File: config.mk
export PLATFORM = asap7
export DESIGN_NAME = xled_ctrl
export DESIGN_NICKNAME = d
export VERILOG_FILES = /design/src/rtl/xled_ctrl_pkg.sv /design/src/rtl/xled_presc.sv /design/src/rtl/xled_ctrl.sv
export SDC_FILE = /design/constraint.sdc
export NUM_CORES = 1
export LEC_CHECK = 0
export BUFFER_PORTS_ARGS = -buffer_cell BUFx2_ASAP7_75t_R
export CAP_MARGIN = 20
export CORE_ASPECT_RATIO = 1.5
export CORE_MARGIN = 1
export CORE_UTILIZATION = 25
export CORNER = BC
export DETAILED_ROUTE_END_ITERATION = 10
export PLACE_DENSITY = 0.43
export SYNTH_ARGS = -nofsm -noshare
export SYNTH_HDL_FRONTEND = slang
export SYNTH_HIERARCHICAL = 1
export SYNTH_MINIMUM_KEEP_SIZE = 0
export SYNTH_SLANG_ARGS = --single-unit
File: constraint.sdc
# times in ps, capacitances in fF
create_clock -name clk -period 380 [get_ports clk]
set_input_delay 38 -clock clk [delete_from_list [all_inputs] [get_ports clk]]
set_output_delay 38 -clock clk [all_outputs]
set_load 5 [all_outputs]
File: src/rtl/xled_ctrl_pkg.sv
// ---------------------------------------------------------------------------
// xled_ctrl_pkg
//   Shared definitions for the LED controller peripheral.
//   - Register indices on the 2-bit address bus.
//   - Mode codes held in CTRL[1:0].
//   - Bit position of the busy flag in the CTRL read value.
//   - Phase encoding used by the blink sequencer.
//   - Packed state struct, so checkers can bind to one signal.
// ---------------------------------------------------------------------------
package xled_ctrl_pkg;

    // Register map
    localparam logic [1:0] LED_CTRL   = 2'd0;
    localparam logic [1:0] LED_PERIOD = 2'd1;
    localparam logic [1:0] LED_DUTY   = 2'd2;
    localparam logic [1:0] LED_COUNT  = 2'd3;

    // Mode codes
    localparam logic [1:0] LED_OFF   = 2'd0;
    localparam logic [1:0] LED_ON    = 2'd1;
    localparam logic [1:0] LED_BLINK = 2'd2;
    localparam logic [1:0] LED_PWM   = 2'd3;

    // Busy flag position in the CTRL read value
    localparam int LED_BUSY_BIT = 2;

    // Blink phase. HI is the all-zero encoding, so the reset state starts
    // a fresh sequence in the high half.
    localparam logic PH_HI = 1'b0;
    localparam logic PH_LO = 1'b1;

    // Full sequencer state: the mode plus the phase within BLINK.
    typedef struct packed {
        logic [1:0] mode;
        logic       phase;
    } xled_state_t;

    // Busy means the block is doing something other than holding the LED off.
    function automatic logic mode_busy(input logic [1:0] mode);
        return mode != LED_OFF;
    endfunction

    // LED level a freshly written mode starts with. PWM starts at cnt=0,
    // so it is lit only when DUTY is non-zero.
    function automatic logic start_level(input logic [1:0] mode, input logic duty_nz);
        logic lvl;
        case (mode)
            LED_OFF:   lvl = 1'b0;
            LED_ON:    lvl = 1'b1;
            LED_BLINK: lvl = 1'b1;
            default:   lvl = duty_nz;
        endcase
        return lvl;
    endfunction

endpackage

File: src/rtl/xled_presc.sv
// ---------------------------------------------------------------------------
// xled_presc
//   Tick generator. Counts 0..PRESC-1 and raises tick_o while the count
//   sits at PRESC-1. A synchronous clear restarts the count at 0, so the
//   first tick after a clear lands PRESC cycles later.
//
//   Ports
//     clk     in   system clock
//     rst     in   synchronous active-high reset
//     clr_i   in   synchronous restart of the count
//     tick_o  out  one-cycle-wide tick, every PRESC cycles
//
//   With PRESC=1 the counter stays at 0 and tick_o is permanently high.
// ---------------------------------------------------------------------------
module xled_presc #(
    parameter int PRESC = 1
) (
    input  logic clk,
    input  logic rst,
    input  logic clr_i,
    output logic tick_o
);

    localparam int CW = (PRESC > 1) ? $clog2(PRESC) : 1;
    localparam logic [CW-1:0] LAST  = CW'(PRESC - 1);
    localparam logic [CW-1:0] P_ONE = CW'(1);

    logic [CW-1:0] presc_cnt_q;
    logic [CW-1:0] presc_cnt_d;

    assign tick_o = (presc_cnt_q == LAST);

    always_comb begin
        presc_cnt_d = presc_cnt_q + P_ONE;
        if (clr_i || tick_o) begin
            presc_cnt_d = '0;
        end
    end

    always_ff @(posedge clk) begin
        if (rst) begin
            presc_cnt_q <= '0;
        end else begin
            presc_cnt_q <= presc_cnt_d;
        end
    end

endmodule

File: src/rtl/xled_ctrl.sv
// ---------------------------------------------------------------------------
// xled_ctrl
//   Memory-mapped LED controller for the picoVersat data bus. Firmware
//   programs CTRL/PERIOD/DUTY/COUNT; the block then drives the LED on its
//   own: steady off/on, counted or endless blinking, or PWM dimming.
//
//   Ports
//     clk       in   system clock
//     rst       in   synchronous active-high reset
//     sel       in   peripheral select from the address decoder
//     we        in   write enable, qualified by sel
//     addr      in   register index (0 CTRL, 1 PERIOD, 2 DUTY, 3 COUNT)
//     data_in   in   write data; only the low CNT_W bits (2 for CTRL) are kept
//     data_out  out  read data, combinational from addr, zero when sel=0
//                    (addr 3 returns the remaining blink count)
//     led       out  registered LED drive
//     done      out  one-cycle pulse when a counted blink sequence ends
//
//   Bus handshake: there is none beyond sel/we. A write is accepted on the
//   rising edge where sel && we are high; reads are combinational and
//   have no side effects.
//
//   Assumes DATA_W > CNT_W >= 3.
// ---------------------------------------------------------------------------
module xled_ctrl #(
    parameter int DATA_W = 32,
    parameter int CNT_W  = 16,
    parameter int PRESC  = 1
) (
    input  logic              clk,
    input  logic              rst,
    input  logic              sel,
    input  logic              we,
    input  logic [1:0]        addr,
    input  logic [DATA_W-1:0] data_in,
    output logic [DATA_W-1:0] data_out,
    output logic              led,
    output logic              done
);

    import xled_ctrl_pkg::*;

    localparam logic [CNT_W-1:0] CNT_ONE = CNT_W'(1);

    // -----------------------------------------------------------------
    // Bus decode
    // -----------------------------------------------------------------
    logic wr_en;
    logic ctrl_wr;

    assign wr_en   = sel & we;
    assign ctrl_wr = wr_en && (addr == LED_CTRL);

    // Upper data bits are never stored.
    logic unused_data_hi;
    assign unused_data_hi = ^data_in[DATA_W-1:CNT_W];

    // -----------------------------------------------------------------
    // Tick generator; any CTRL write restarts it so a new mode always
    // begins on a full prescaler interval.
    // -----------------------------------------------------------------
    logic tick;

    xled_presc #(
        .PRESC (PRESC)
    ) u_presc (
        .clk    (clk),
        .rst    (rst),
        .clr_i  (ctrl_wr),
        .tick_o (tick)
    );

    // -----------------------------------------------------------------
    // Configuration registers
    // -----------------------------------------------------------------
    logic [CNT_W-1:0] period_q;
    logic [CNT_W-1:0] duty_q;
    logic [CNT_W-1:0] count_q;

    always_ff @(posedge clk) begin
        if (rst) begin
            period_q <= '0;
            duty_q   <= '0;
            count_q  <= '0;
        end else if (wr_en) begin
            case (addr)
                LED_PERIOD: period_q <= data_in[CNT_W-1:0];
                LED_DUTY:   duty_q   <= data_in[CNT_W-1:0];
                LED_COUNT:  count_q  <= data_in[CNT_W-1:0];
                default:    ;
            endcase
        end
    end

    // -----------------------------------------------------------------
    // Sequencer
    // -----------------------------------------------------------------
    xled_state_t      state_q, state_d;
    logic [CNT_W-1:0] cnt_q, cnt_d;
    logic [CNT_W-1:0] rem_q, rem_d;
    logic             led_q, led_d;
    logic             done_pulse;

    // Last count value of a period, i.e. max(PERIOD,1)-1. Comparing with
    // >= (not ==) lets a PERIOD shrunk below the running count wrap on the
    // very next tick.
    logic [CNT_W-1:0] last_cnt;
    logic             wrap;

    assign last_cnt = (period_q == '0) ? '0 : (period_q - CNT_ONE);
    assign wrap     = (cnt_q >= last_cnt);

    always_comb begin
        state_d    = state_q;
        cnt_d      = cnt_q;
        rem_d      = rem_q;
        led_d      = led_q;
        done_pulse = 1'b0;

        if (ctrl_wr) begin
            // A CTRL write always restarts, and overrides any sequence end
            // falling in the same cycle (so no done pulse then).
            state_d.mode  = data_in[1:0];
            state_d.phase = PH_HI;
            cnt_d         = '0;
            rem_d         = count_q;
            led_d         = start_level(data_in[1:0], duty_q != '0);
        end else begin
            case (state_q.mode)
                LED_OFF: led_d = 1'b0;
                LED_ON:  led_d = 1'b1;
                LED_BLINK: begin
                    if (tick) begin
                        if (wrap) begin
                            cnt_d = '0;
                            if (state_q.phase == PH_HI) begin
                                state_d.phase = PH_LO;
                            end else if (count_q == '0) begin
                                // COUNT=0 blinks forever.
                                state_d.phase = PH_HI;
                            end else if (rem_q <= CNT_ONE) begin
                                // rem can only be 0 here if COUNT was made
                                // non-zero during an endless run; end then
                                // rather than wrapping the remaining count.
                                rem_d         = '0;
                                state_d.mode  = LED_OFF;
                                state_d.phase = PH_HI;
                                done_pulse    = 1'b1;
                            end else begin
                                rem_d         = rem_q - CNT_ONE;
                                state_d.phase = PH_HI;
                            end
                        end else begin
                            cnt_d = cnt_q + CNT_ONE;
                        end
                    end
                    led_d = (state_d.mode == LED_BLINK) && (state_d.phase == PH_HI);
                end
                default: begin
                    // PWM: the level follows the count the tick moves to.
                    if (tick) begin
                        cnt_d = wrap ? '0 : (cnt_q + CNT_ONE);
                        led_d = (cnt_d < duty_q);
                    end
                end
            endcase
        end
    end

    always_ff @(posedge clk) begin
        if (rst) begin
            state_q <= '{mode: LED_OFF, phase: PH_HI};
            cnt_q   <= '0;
            rem_q   <= '0;
            led_q   <= 1'b0;
        end else begin
            state_q <= state_d;
            cnt_q   <= cnt_d;
            rem_q   <= rem_d;
            led_q   <= led_d;
        end
    end

    assign led  = led_q;
    // done is taken straight from the end-of-sequence decision, so it is
    // high during the last low cycle; reset aborts without a pulse.
    assign done = done_pulse & ~rst;

    // -----------------------------------------------------------------
    // Read mux
    // -----------------------------------------------------------------
    always_comb begin
        data_out = '0;
        if (sel) begin
            case (addr)
                LED_CTRL: begin
                    data_out[1:0]         = state_q.mode;
                    data_out[LED_BUSY_BIT] = mode_busy(state_q.mode);
                end
                LED_PERIOD: data_out[CNT_W-1:0] = period_q;
                LED_DUTY:   data_out[CNT_W-1:0] = duty_q;
                default:    data_out[CNT_W-1:0] = rem_q;
            endcase
        end
    end

endmodule

==> out/qor.yml, run 1 <==
status:
  status: "finished, violations left"
  violations: "setup timing"
global_routing:
  grt_first_pass_wirelength_mm: 3.84
  grt_overflow_total: 0
  grt_max_degree: 55
  grt_pass1_vias: 6549
  grt.total_usage: 0.0720
floorplanning:
  io_pins: 72
  die_h_um: 25.5
  fp.dieW_um: 17.6
  core_area_um2: 362
  die_area_um2: 449
  initial_utilization: 0.253
  rows: 86
critical_path:
  crit_start: "period_q[1]$_SDFFE_PP0P_"
  crit_family: "simple AND/OR/NAND/NOR gates"
  cp-end-kind: "register"
  worstPathCellList: "AND5x2, AND3x1, XNOR2x2, OA21x2, OA211x2, AO211x2, AO32x2, BUFx6f, BUFx6f, AND2x4, XOR2x2, AND5x2, AND5x2, AOI211x1, OA211x2"
  start_kind: "register"
  rr_endpoint: "led$_SDFFE_PP0P_"
  reg2reg_depth: 15
  r2r_slack_ps: -17
  arrival_ps: 440
  cp.depth: 15
  slowest_delay_ps: 42
  crit_end: "led$_SDFFE_PP0P_"
  crit_path_max_fanout: 8
  worstReg2RegStart: "period_q[1]$_SDFFE_PP0P_"
  path_buf_inv: 2
  crit_slowest_cell: "DFFHQNx1"
  setup.worst_path.class: "register to register"
  crit_top_cell: "AND5x2"
  cp.required_ps: 423
routing:
  top_layer: "M5"
  drc_errors: 0
  firstDrtPassIters: 4
  wl_m3_mm: 1.48
  dr_wl_m4_um: 119
  drt.antenna.violating_nets: 0
  vias: 7277
  m2_length_mm: 1.04
  drtIter0Drc: 144
  wl_per_cell_um: 2.64
  drt_wl_total_mm: 2.67
  viasPerCell: 7.18
yosys:
  synthAdderAreaFrac: 0.00715
  netlist_instances: 766
  synth_flop_cell: "DFFHQNx1"
  yosys-top-cells-count: "OA211x2 (97), DFFHQNx1 (85), NAND2x1 (82)"
  syn_area_um2: 91.8
  ys_types: 44
  yosysTopAreaCellShare: 0.270
  synth_most_common_cell: "OA211x2"
  ys_seq_elements: 85
  synthArstFlopShare: 0
  ys_seq_area_frac: 0.270
  synth_compound_area_frac: 0.304
  synthSimpleGateAreaFrac: 0.271
  yosys_warnings: 33
  synth_largest_area_cell: "DFFHQNx1"
  synth.avg_cell_area_um2: 0.120
  synth_comb_area_leader: "compound AO/OA/AOI/OAI gates"
  yosys-top-cells-area: "DFFHQNx1 (27%), OA211x2 (12%), NAND2x1 (7.8%), OA21x2 (6.8%), BUFx2 (5.2%)"
  synth_xor_area_frac: 0.0526
clocking:
  clk_latency_ps: 45
  cts_buffer_depth: 2
  cts_root_buf: "BUFx8"
  cts_tree: "built"
  cts_buffers: 9
  cts_sinks: 85
  htreeDepth: 3
  path_clk_slew_ps: 16
power:
  p_leak_nw: 77.5
  powerDensity_nw_per_um2: 9020
  irDropWorstVdd_mv: 2.43
placed_design:
  gp_congestion: 0.558
  dp_cells: 983
  portBuffers: 39
  dp_hpwl_mm: 2.04
timing:
  fin_worst_skew_ps: 3.16
  rsz0062_at_grt: "true"
  setup_viol: 14
  max_freq_mhz: 2520
  whs_ps: 15.9
  slew-limit-headroom: 0.664
  period_minus_slack_ps: 397
  worst_slack_ps: -17.5
  worst_slew_pin_slew_ps: 108
  hold_viol: 0
  finalCritPeriodShare: 1.05
  drv_slew: 0
run:
  maxCapViolations: 0
finish:
  multi_input_area_um2: 58.9
  layout.cells.non_filler: 1013
  diodes: 0
  n_fill_cell: 1747
  nNetsFinal: 874
  regArea_um2: 24.8
  drive_above_1_share: 0.466
  area_growth_pct: 14.9
min_path:
  hold_path.class: "input port to register"
  hp-start: "data_in[2]"
==> layer usage <==
metal / vias up / global-route usage
M1: 2848 / -
M2: 4163 / 0.151
M3: 239 / 0.163
M4: 27 / 0.0178
M5: 0 / 0.0141
M6: 0 / 0
M7: - / 0
==> report_power, final <==
part           total (W)  internal (W)  switching, W
logic           0.000238      0.000123      0.000115
clock network   0.000352      0.000205      0.000147
registers       0.000361      0.000349     0.0000126
total           0.000951      0.000677      0.000274
==> worst min-delay path by stage <==
stage / to / depth (start not counted) / slack [ps]
after floorplan: rem_q[0]$_SDFFE_PP0P_ / 1 / 42
after global placement: rem_q[0]$_SDFFE_PP0P_ / 1 / 45
after detailed placement: rem_q[0]$_SDFFE_PP0P_ / 1 / 45
after CTS: count_q[15]$_SDFFE_PP0P_ / 2 / 13
after global routing: duty_q[3]$_SDFFE_PP0P_ / 2 / 12
final: duty_q[2]$_SDFFE_PP0P_ / 2 / 16
==> final cells by class <==
| cell class | count | share of cell area |
|---|---|---|
| Multi-Input combinational cell | 546 | 0.559 |
| Sequential cell | 85 | 0.235 |
| Timing Repair Buffer | 120 | 0.0987 |
| Tap cell | 172 | 0.0475 |
| Clock buffer | 13 | 0.0261 |
| Inverter | 57 | 0.0236 |
| Tie cell | 17 | 0.00705 |
| Clock inverter | 3 | 0.00332 |
==> stage by stage <==
step                      total power, W  utilization  TNS, ps  instance area [um2]  setup WS (ps)
final                           0.000951        0.291     -112                  106          -17.5
after global routing            0.000978        0.291     -224                  106          -26.4
after CTS                       0.000956        0.291     -158                  106          -19.3
after detailed placement        0.000600        0.277    -86.4                  101          -16.5
after global placement          0.000600        0.277    -81.8                  101          -15.9
after floorplan                 0.000554            -    -14.7                 92.6          -13.9
==> placed cells by master, fill, tap and decap left out, types with 3 or more instances in the layout <==
master    instances
AND2x2           27
AND3x1           30
AND4x1           19
AND5x1           12
AND5x2            5
AO21x1           50
AO221x1           4
AOI211x1          4
AOI21x1           8
BUFx2            39
BUFx3            76
BUFx6f            5
BUFx8             9
DFFHQNx1         84
INVx1            57
INVx6             3
MAJx2             5
NAND2x1          82
NAND3x1           3
NOR2x1           35
OA211x2          97
OA21x2           61
OA22x2            4
OAI21x1           6
OAI22x1           4
OR2x2            11
OR3x1            17
OR4x1            10
TIELOx1          17
XNOR2x2          24
XOR2x2            5
==> sequential cells by signal, summed over array words and instances, names as in the netlist <==
register and flops:
cnt_q 16, count_q 16, duty_q 16, u_presc/presc_cnt_q 1, rem_q 16, led 1
state_q 3, period_q 16
==> cells by family (layout without fill, tap and decap cells) <==
kind of cell               after synthesis  count (layout)
DFF                                     85              85
adders and majority gates                5               5
xor gates and xnor gates                30              30
AOI/OAI and AO/OA                      249             249
buffers and inverters                  134             193
other                                    2              17
and+or+nand+nor                        261             262
==> what timing repair did <==
item	CTS	global route
setup buffers	11	4
hold buffers	0	0
pin swaps	19	17
gates cloned	1	1
setup endpoints to repair	14	16
resized for setup	14	0
No activity file was read; power rests on OpenSTA's default activity.
==> run 2: changes to the inputs <==
--- a/config.mk
+++ b/config.mk
@@ -5,14 +5,17 @@
 export SDC_FILE = /design/constraint.sdc
 export NUM_CORES = 1
 export LEC_CHECK = 0
+export ABC_AREA = 1
 export BUFFER_PORTS_ARGS = -buffer_cell BUFx2_ASAP7_75t_R
 export CAP_MARGIN = 20
+export CELL_PAD_IN_SITES_DETAIL_PLACEMENT = 0
+export CELL_PAD_IN_SITES_GLOBAL_PLACEMENT = 1
 export CORE_ASPECT_RATIO = 1.5
 export CORE_MARGIN = 1
 export CORE_UTILIZATION = 25
 export CORNER = BC
 export DETAILED_ROUTE_END_ITERATION = 10
-export PLACE_DENSITY = 0.43
+export PLACE_DENSITY = 0.51
 export SYNTH_ARGS = -nofsm -noshare
 export SYNTH_HDL_FRONTEND = slang
 export SYNTH_HIERARCHICAL = 1
==> out/qor.yml, run 2 <==
status:
  status: "finished, violations left"
  violations: "setup timing"
critical_path:
  cp.required_ps: 342  # -81 ps
  arrival_ps: 359  # -81 ps
  cp-end-kind: "output pin"
  crit_path_max_fanout: 5  # -3
  setup.worst_path.class: "register to output pin"
  start_kind: "register"
floorplanning:
  fp.dieW_um: 18.1  # +2.4%
  core_area_um2: 381  # +5.2%
  initial_utilization: 0.254  # +0.000811
  die_area_um2: 472  # +5.0%
  die_h_um: 26.1  # +2.5%
  rows: 88  # +2.3%
  io_pins: 72  # unchanged
routing:
  firstDrtPassIters: 2  # -2
  wl_m3_mm: 1.41  # -4.5%
  viasPerCell: 6.44  # -10%
  drt_wl_total_mm: 2.53  # -5.4%
  vias: 6946  # -4.5%
  drc_errors: 0  # unchanged
  drt.antenna.violating_nets: 0  # unchanged
  drtIter0Drc: 121  # -16%
  wl_per_cell_um: 2.35  # -11%
  dr_wl_m4_um: 105  # -12%
  m2_length_um: 971  # -6.7%
power:
  irDropWorstVdd_mv: 3.61  # +49%
  p_sw_w: 0.000338  # +23%
  p_int_w: 0.000734  # +8.3%
  clkPwrFrac: 0.320  # -0.050
  powerDensity_nw_per_um2: 9420  # +4.4%
  switching_share: 0.315  # +0.0274
  p_leak_nw: 83.2  # +7.4%
  sequentialPowerShare: 0.341  # -0.039
  combPwrFrac: 0.339  # +0.089
timing:
  max_freq_mhz: 2520  # about the same
  hold_viol: 0  # unchanged
  fin_worst_skew_ps: 3.11  # -0.0503 ps
  period_minus_slack_ps: 397  # -0.295 ps
  drv_slew: 0  # unchanged
  setup_viol: 2  # -12
  setup_tns_ps: -24.3  # +87.4 ps
  slew-limit-headroom: 0.585  # -0.0787
  worst_slack_ps: -17.2  # +0.295 ps
  finalCritPeriodShare: 1.05  # about the same
  worst_slew_pin_slew_ps: 133  # +25.2 ps
  rsz0062_at_grt: "true"
finish:
  n_fill_cell: 1870  # +7.0%
  drive_above_1_share: 0.419  # -0.0470
  layout_common_cells: "NAND2x1 (111), INVx1 (92), DFFHQNx1 (85)"
  final_common_cell: "NAND2x1"
  final_area_um2: 114  # +7.8%
  diodes: 0  # unchanged
  utilization: 0.299  # +0.00745
  area_growth_pct: 17.5
  layout.cells.non_filler: 1078  # +6.4%
  nNetsFinal: 935  # +7.0%
clocking:
  cts_sinks: 85  # unchanged
  cts_root_buf: "BUFx8"
  clk_latency_ps: 44  # about the same
  cts_buffers: 9  # unchanged
  cts_buffer_depth: 2  # unchanged
  htreeDepth: 3  # unchanged
  path_clk_slew_ps: 14  # -2 ps
  cts_tree: "built"
placed_design:
  dp_cells: 1041  # +5.9%
  dpl_cell_area_um2: 108  # +7.6%
  gp_congestion: 0.543  # -2.6%
  portBuffers: 39  # unchanged
  dp_hpwl_mm: 2.02  # -0.98%
yosys:
  synth_most_common_cell: "NAND2x1"
  yosys-top-cells-count: "NAND2x1 (113), INVx1 (94), DFFHQNx1 (85)"
  ys_seq_area_frac: 0.256  # -0.0141
  synthArstFlopShare: 0  # unchanged
  synth.avg_cell_area_um2: 0.122  # +1.9%
  synth_flop_cell: "DFFHQNx1"
  yosys_warnings: 33  # unchanged
  yosysTopAreaCellShare: 0.256  # -0.0141
  ys_seq_elements: 85  # unchanged
  syn_area_um2: 96.8  # +5.5%
  yosys-top-cells-area: "DFFHQNx1 (26%), NAND2x1 (10%), XOR2x2 (7.6%), OA211x2 (7.6%), NOR2x1 (4.6%)"
  ys_types: 41  # -6.8%
  synth_largest_area_cell: "DFFHQNx1"
  netlist_instances: 793  # +3.5%
global_routing:
  grt_overflow_total: 0  # unchanged
  grt_max_degree: 64  # +16%
  grt.total_usage: 0.0665  # -0.00552
  grt_first_pass_wirelength_mm: 3.77  # -1.9%
  grt_pass1_vias: 6580  # +0.47%
min_path:
  hold_path.class: "input port to register"
run:
  maxCapViolations: 0  # unchanged
-- run 2: cell types whose count changed after synthesis, moves of 16 or more --
cell | previous run | this run
XOR2x2 | 5 | 46
INVx1 | 57 | 94
OA211x2 | 97 | 63
NAND2x1 | 82 | 113
AO21x1 | 50 | 26
OAI21x1 | 6 | 30
XNOR2x2 | 24 | 1
OA21x2 | 61 | 41
AND3x1 | 31 | 15
BUFx2 | 65 | 49
-- run 2: path summary, 6_finish.rpt --
path	startpoint	endpoint	slack, ps	depth (start not counted)
worst min register to register	led$_SDFFE_PP0P_	led$_SDFFE_PP0P_	48	2
worst max-delay path	period_q[0]$_SDFFE_PP0P_	done	-17	20
worst max register to register	period_q[0]$_SDFFE_PP0P_	led$_SDFFE_PP0P_	-7	25
worst min-delay path	rst	state_q[2]$_SDFFE_PP0P_	10	2
-- run 2: per-stage QoR --
step	total power (W)	worst slack [ps]	hold slack, ps
final	0.00107	-17.2	9.96
after global routing	0.00110	-36.3	7.21
after CTS	0.00107	-27.5	6.71
after detailed placement	0.000713	-3.68	48.1
after global placement	0.000712	-3.00	48.1
after floorplan	0.000641	7.64	34.0
-- run 2: metal layers --
metal / GRT usage / up-vias / share of wire
M7: 0 / - / 0
M2: 0.135 / 3923 / 0.38
M4: 0.0144 / 36 / 0.042
M5: 0.0160 / 0 / 0.018
M6: 0 / 0 / 0
M1: - / 2810 / -
M3: 0.153 / 177 / 0.56
-- run 2: what timing repair did --
| item | in CTS | in global routing |
|---|---|---|
| setup buffers | 12 | 8 |
| cloned | 0 | 1 |
| endpoints found under the setup margin | 1 | 18 |
| hold buffers | 0 | 0 |
| gates resized for setup | 10 | 6 |
| pin swaps | 19 | 22 |
-- run 2: layout make-up --
class,instances,area (um2),area share
Clock buffer,16,3.02,0.0265
Inverter,97,4.37,0.0384
Sequential cell,85,24.8,0.218
Tap cell,176,5.13,0.0451
Tie cell,17,0.744,0.00654
Multi-Input combinational cell,555,63.9,0.562
Timing Repair Buffer,131,11.8,0.103
Timing Repair inverter,1,0.0729,0.000641
-- run 2: kinds of logic after synthesis --
kind of cell / Yosys count / synth area share
simple gates: 282 / 0.307
compound gates: 217 / 0.256
buf+inv: 151 / 0.0884
flops: 85 / 0.256
xor+xnor: 52 / 0.0869
fa+ha+maj: 4 / 0.00542
other cells: 2 / 0.000903
-- run 2: worst max-delay path, cell delays in order (launching register included) --
cell and delay (ps):
DFFHQNx1 43, NAND2x2 16, NOR2x2 17, BUFx6f 19, INVx3 5, NOR2x2 14
NAND2x2 12, NAND2x1 10, XOR2x1 19, INVx2 8, OAI21x1 11, NOR2x2 10
BUFx6f 14, NAND2x2 6, NOR2x1 10, NOR2x2 13, NOR2x1 12, NAND2x1 8
AOI211x1 15, AND3x1 23, BUFx3 18
-- run 2: power groups by stage --
stage	Combinational, W	Sequential (W)	Clock (W)
2_1_floorplan	0.000267	0.000375	0
3_3_place_gp	0.000336	0.000376	0
3_5_place_dp	0.000337	0.000376	0
4_1_cts	0.000358	0.000365	0.000348
5_1_grt	0.000381	0.000366	0.000358
6_report	0.000364	0.000365	0.000343
==> run 3: changes to the inputs <==
--- a/config.mk
+++ b/config.mk
@@ -12,10 +12,10 @@
 export CELL_PAD_IN_SITES_GLOBAL_PLACEMENT = 1
 export CORE_ASPECT_RATIO = 1.5
 export CORE_MARGIN = 1
-export CORE_UTILIZATION = 25
+export CORE_UTILIZATION = 43
 export CORNER = BC
 export DETAILED_ROUTE_END_ITERATION = 10
-export PLACE_DENSITY = 0.51
+export PLACE_DENSITY = 0.78
 export SYNTH_ARGS = -nofsm -noshare
 export SYNTH_HDL_FRONTEND = slang
 export SYNTH_HIERARCHICAL = 1
==> constraint.sdc (replaced) <==
# times in ps, capacitances in fF
create_clock -name clk -period 330 [get_ports clk]
set_input_delay 33 -clock clk [delete_from_list [all_inputs] [get_ports clk]]
set_output_delay 33 -clock clk [all_outputs]
set_load 5 [all_outputs]
==> out/qor.yml, run 3 (synthesis gave the netlist of run 2 again) <==
placed_design:
  place_ws_ps: -33.7  # -30.0 ps
  dp_hpwl_mm: 1.74  # -14%
  portBuffers: 39  # unchanged
  gp_congestion: 0.579  # +6.5%
timing:
  rsz0062_at_grt: "true"
  setup_viol: 22  # +20
  finalCritPeriodShare: 1.20
  whs_ps: 3.02  # -6.93 ps
  period_minus_slack_ps: 397
  max_freq_mhz: 2520
  worst_slack_ps: -67.1  # -49.9 ps
  fin_worst_skew_ps: 3.79  # +0.683 ps
  slew-limit-headroom: 0.719  # +0.135
  hold_viol: 0  # unchanged
  worst_slew_pin_slew_ps: 89.8  # -43.1 ps
  drv_slew: 0  # unchanged
finish:
  layout_common_cells: "NAND2x1 (110), INVx1 (93), BUFx3 (89)"
  final_common_cell: "NAND2x1"
  n_fill_cell: 1216  # -35%
  drive_above_1_share: 0.432  # +0.0131
  diodes: 0  # unchanged
  area_growth_pct: 17.3
  nNetsFinal: 947  # +1.3%
floorplanning:
  die_h_um: 20.4  # -22%
  core_area_um2: 221  # -42%
  io_pins: 72  # unchanged
  rows: 67  # -24%
  initial_utilization: 0.439  # +0.185
  die_area_um2: 290  # -38%
  fp.dieW_um: 14.3  # -21%
clocking:
  cts_tree: "built"
  cts_buffer_depth: 2  # unchanged
  cts_sinks: 85  # unchanged
  htreeDepth: 3  # unchanged
  path_clk_slew_ps: 21  # +7 ps
  clk_latency_ps: 51  # +6 ps
  cts_root_buf: "BUFx4"
  cts_buffers: 9  # unchanged
routing:
  drt_wl_total_mm: 2.19  # -13%
  drtIter0Drc: 123  # +1.7%
  viasPerCell: 6.71  # +4.1%
  drc_errors: 0  # unchanged
  drt.antenna.violating_nets: 0  # unchanged
  wl_per_cell_um: 2.09  # -11%
  firstDrtPassIters: 4  # +2
  vias: 7030  # +1.2%
critical_path:
  setup.worst_path.class: "register to output pin"
  r2r_slack_ps: -55  # -48 ps
  cp-end-kind: "output pin"
  crit_slowest_cell: "DFFHQNx1"
  cp.required_ps: 297  # -45 ps
  worstReg2RegStart: "period_q[0]$_SDFFE_PP0P_"
  arrival_ps: 364  # +5 ps
  crit_path_max_fanout: 6  # +1
  rr_endpoint: "led$_SDFFE_PP0P_"
  start_kind: "register"
  reg2reg_depth: 21  # -16%
  slowest_delay_ps: 46  # +3 ps
  worstPathCellList: "NAND2x2, NOR2x2, BUFx3, NAND3x1, NOR2x1, AOI21x1, XOR2x2, NAND2x2, NOR2x2, NAND2x1, NOR2x1, NOR2x2, NOR2x1, NAND2x1, AOI211x1, AND3x2, BUFx6f"
run:
  maxCapViolations: 0  # unchanged
status:
  status: "finished, violations left"
  violations: "setup timing"
power:
  p_leak_nw: 85.0  # +2.2%
  powerDensity_nw_per_um2: 10300  # +9.6%
  irDropWorstVdd_mv: 2.81  # -22%
global_routing:
  grt_max_degree: 50  # -22%
  grt.total_usage: 0.0925  # +0.0260
  grt_pass1_vias: 6628  # +0.73%
  grt_first_pass_wirelength_mm: 3.37  # -11%
  grt_overflow_total: 0  # unchanged
min_path:
  hold_depth: 2  # unchanged
  hp-start: "data_in[3]"
  hold_path.class: "input port to register"
  whs_endpoint: "count_q[3]$_SDFFE_PP0P_"
[run 3: changes by cell type in the layout (fill, tap and decap cells not counted), moves of 2 or more]
| cell | delta |
|---|---|
| DFFHQNx1 | -2 |
| BUFx3 | +9 |
| BUFx8 | -9 |
| BUFx6f | +3 |
| DFFHQNx2 | +2 |
| BUFx4 | +9 |
[run 3: through the flow]
stage          utilization  power [W]  TNS, ps  std cells  area, um2
3_3_place_gp         0.489   0.000808     -534       1010        108
4_1_cts              0.507    0.00117     -558       1037        112
2_1_floorplan            -   0.000739     -468        808       97.6
6_report             0.515    0.00117     -733       1048        114
5_1_grt              0.515    0.00120     -934       1048        114
3_5_place_dp         0.489   0.000810     -545       1010        108
[run 3: power by group]
group          switching, W  total (W)  internal [W]  leakage [nW]
clock network      0.000149   0.000352      0.000203          2.33
logic              0.000218   0.000404      0.000186          68.6
registers         0.0000144   0.000417      0.000403          14.0
[run 3: layer usage]
layer,vias up,routed length (um),GRT usage
M7,-,0,0
M3,229,1220,0.214
M5,0,67,0.0250
M2,3905,797,0.186
M6,0,0,0
M4,62,105,0.0185
M1,2834,-,-
[run 3: what timing repair did]
action                     in CTS  in global routing
resized for setup              16                 14
hold endpoints to repair        1                  0
gates cloned                    2                  0
hold buffers                    1                  0
setup endpoints to repair      19                 26
pin swaps                      16                 35
setup buffers                   8                 13
[run 3: final cells by class]
type	count	area, um2	area share
clock buffer	15	2.49	0.0219
clock inverter	1	0.117	0.00103
tie	17	0.744	0.00654
inverter	97	4.36	0.0384
multi-input combinational	555	64.2	0.565
timing repair buffer	143	12.9	0.114
timing repair inverter	1	0.102	0.000898
sequential	85	24.8	0.218
tap	134	3.91	0.0344
[run 3: how the worst max path moves through the flow]
stage,start,end,slack [ps],depth (start not counted)
finish,period_q[0]$_SDFFE_PP0P_,done,-67,17
CTS,period_q[1]$_SDFFE_PP0P_,done,-66,16
global route,period_q[0]$_SDFFE_PP0P_,done,-76,17
detailed placement,period_q[0]$_SDFFE_PP0P_,led$_SDFFE_PP0P_,-34,19
floorplan,period_q[4]$_SDFFE_PP0P_,led$_SDFFE_PP0P_,-38,20
global placement,period_q[0]$_SDFFE_PP0P_,led$_SDFFE_PP0P_,-31,19
[run 3: critical path: cells and delay by family, from the launching register on]
kind | cells | cell delay (ps)
xor gates and xnor gates | 1 | 30
buffers and inverters | 2 | 37
and+or+nand+nor | 12 | 161
DFF | 1 | 46
AOI/OAI and AO/OA | 2 | 30
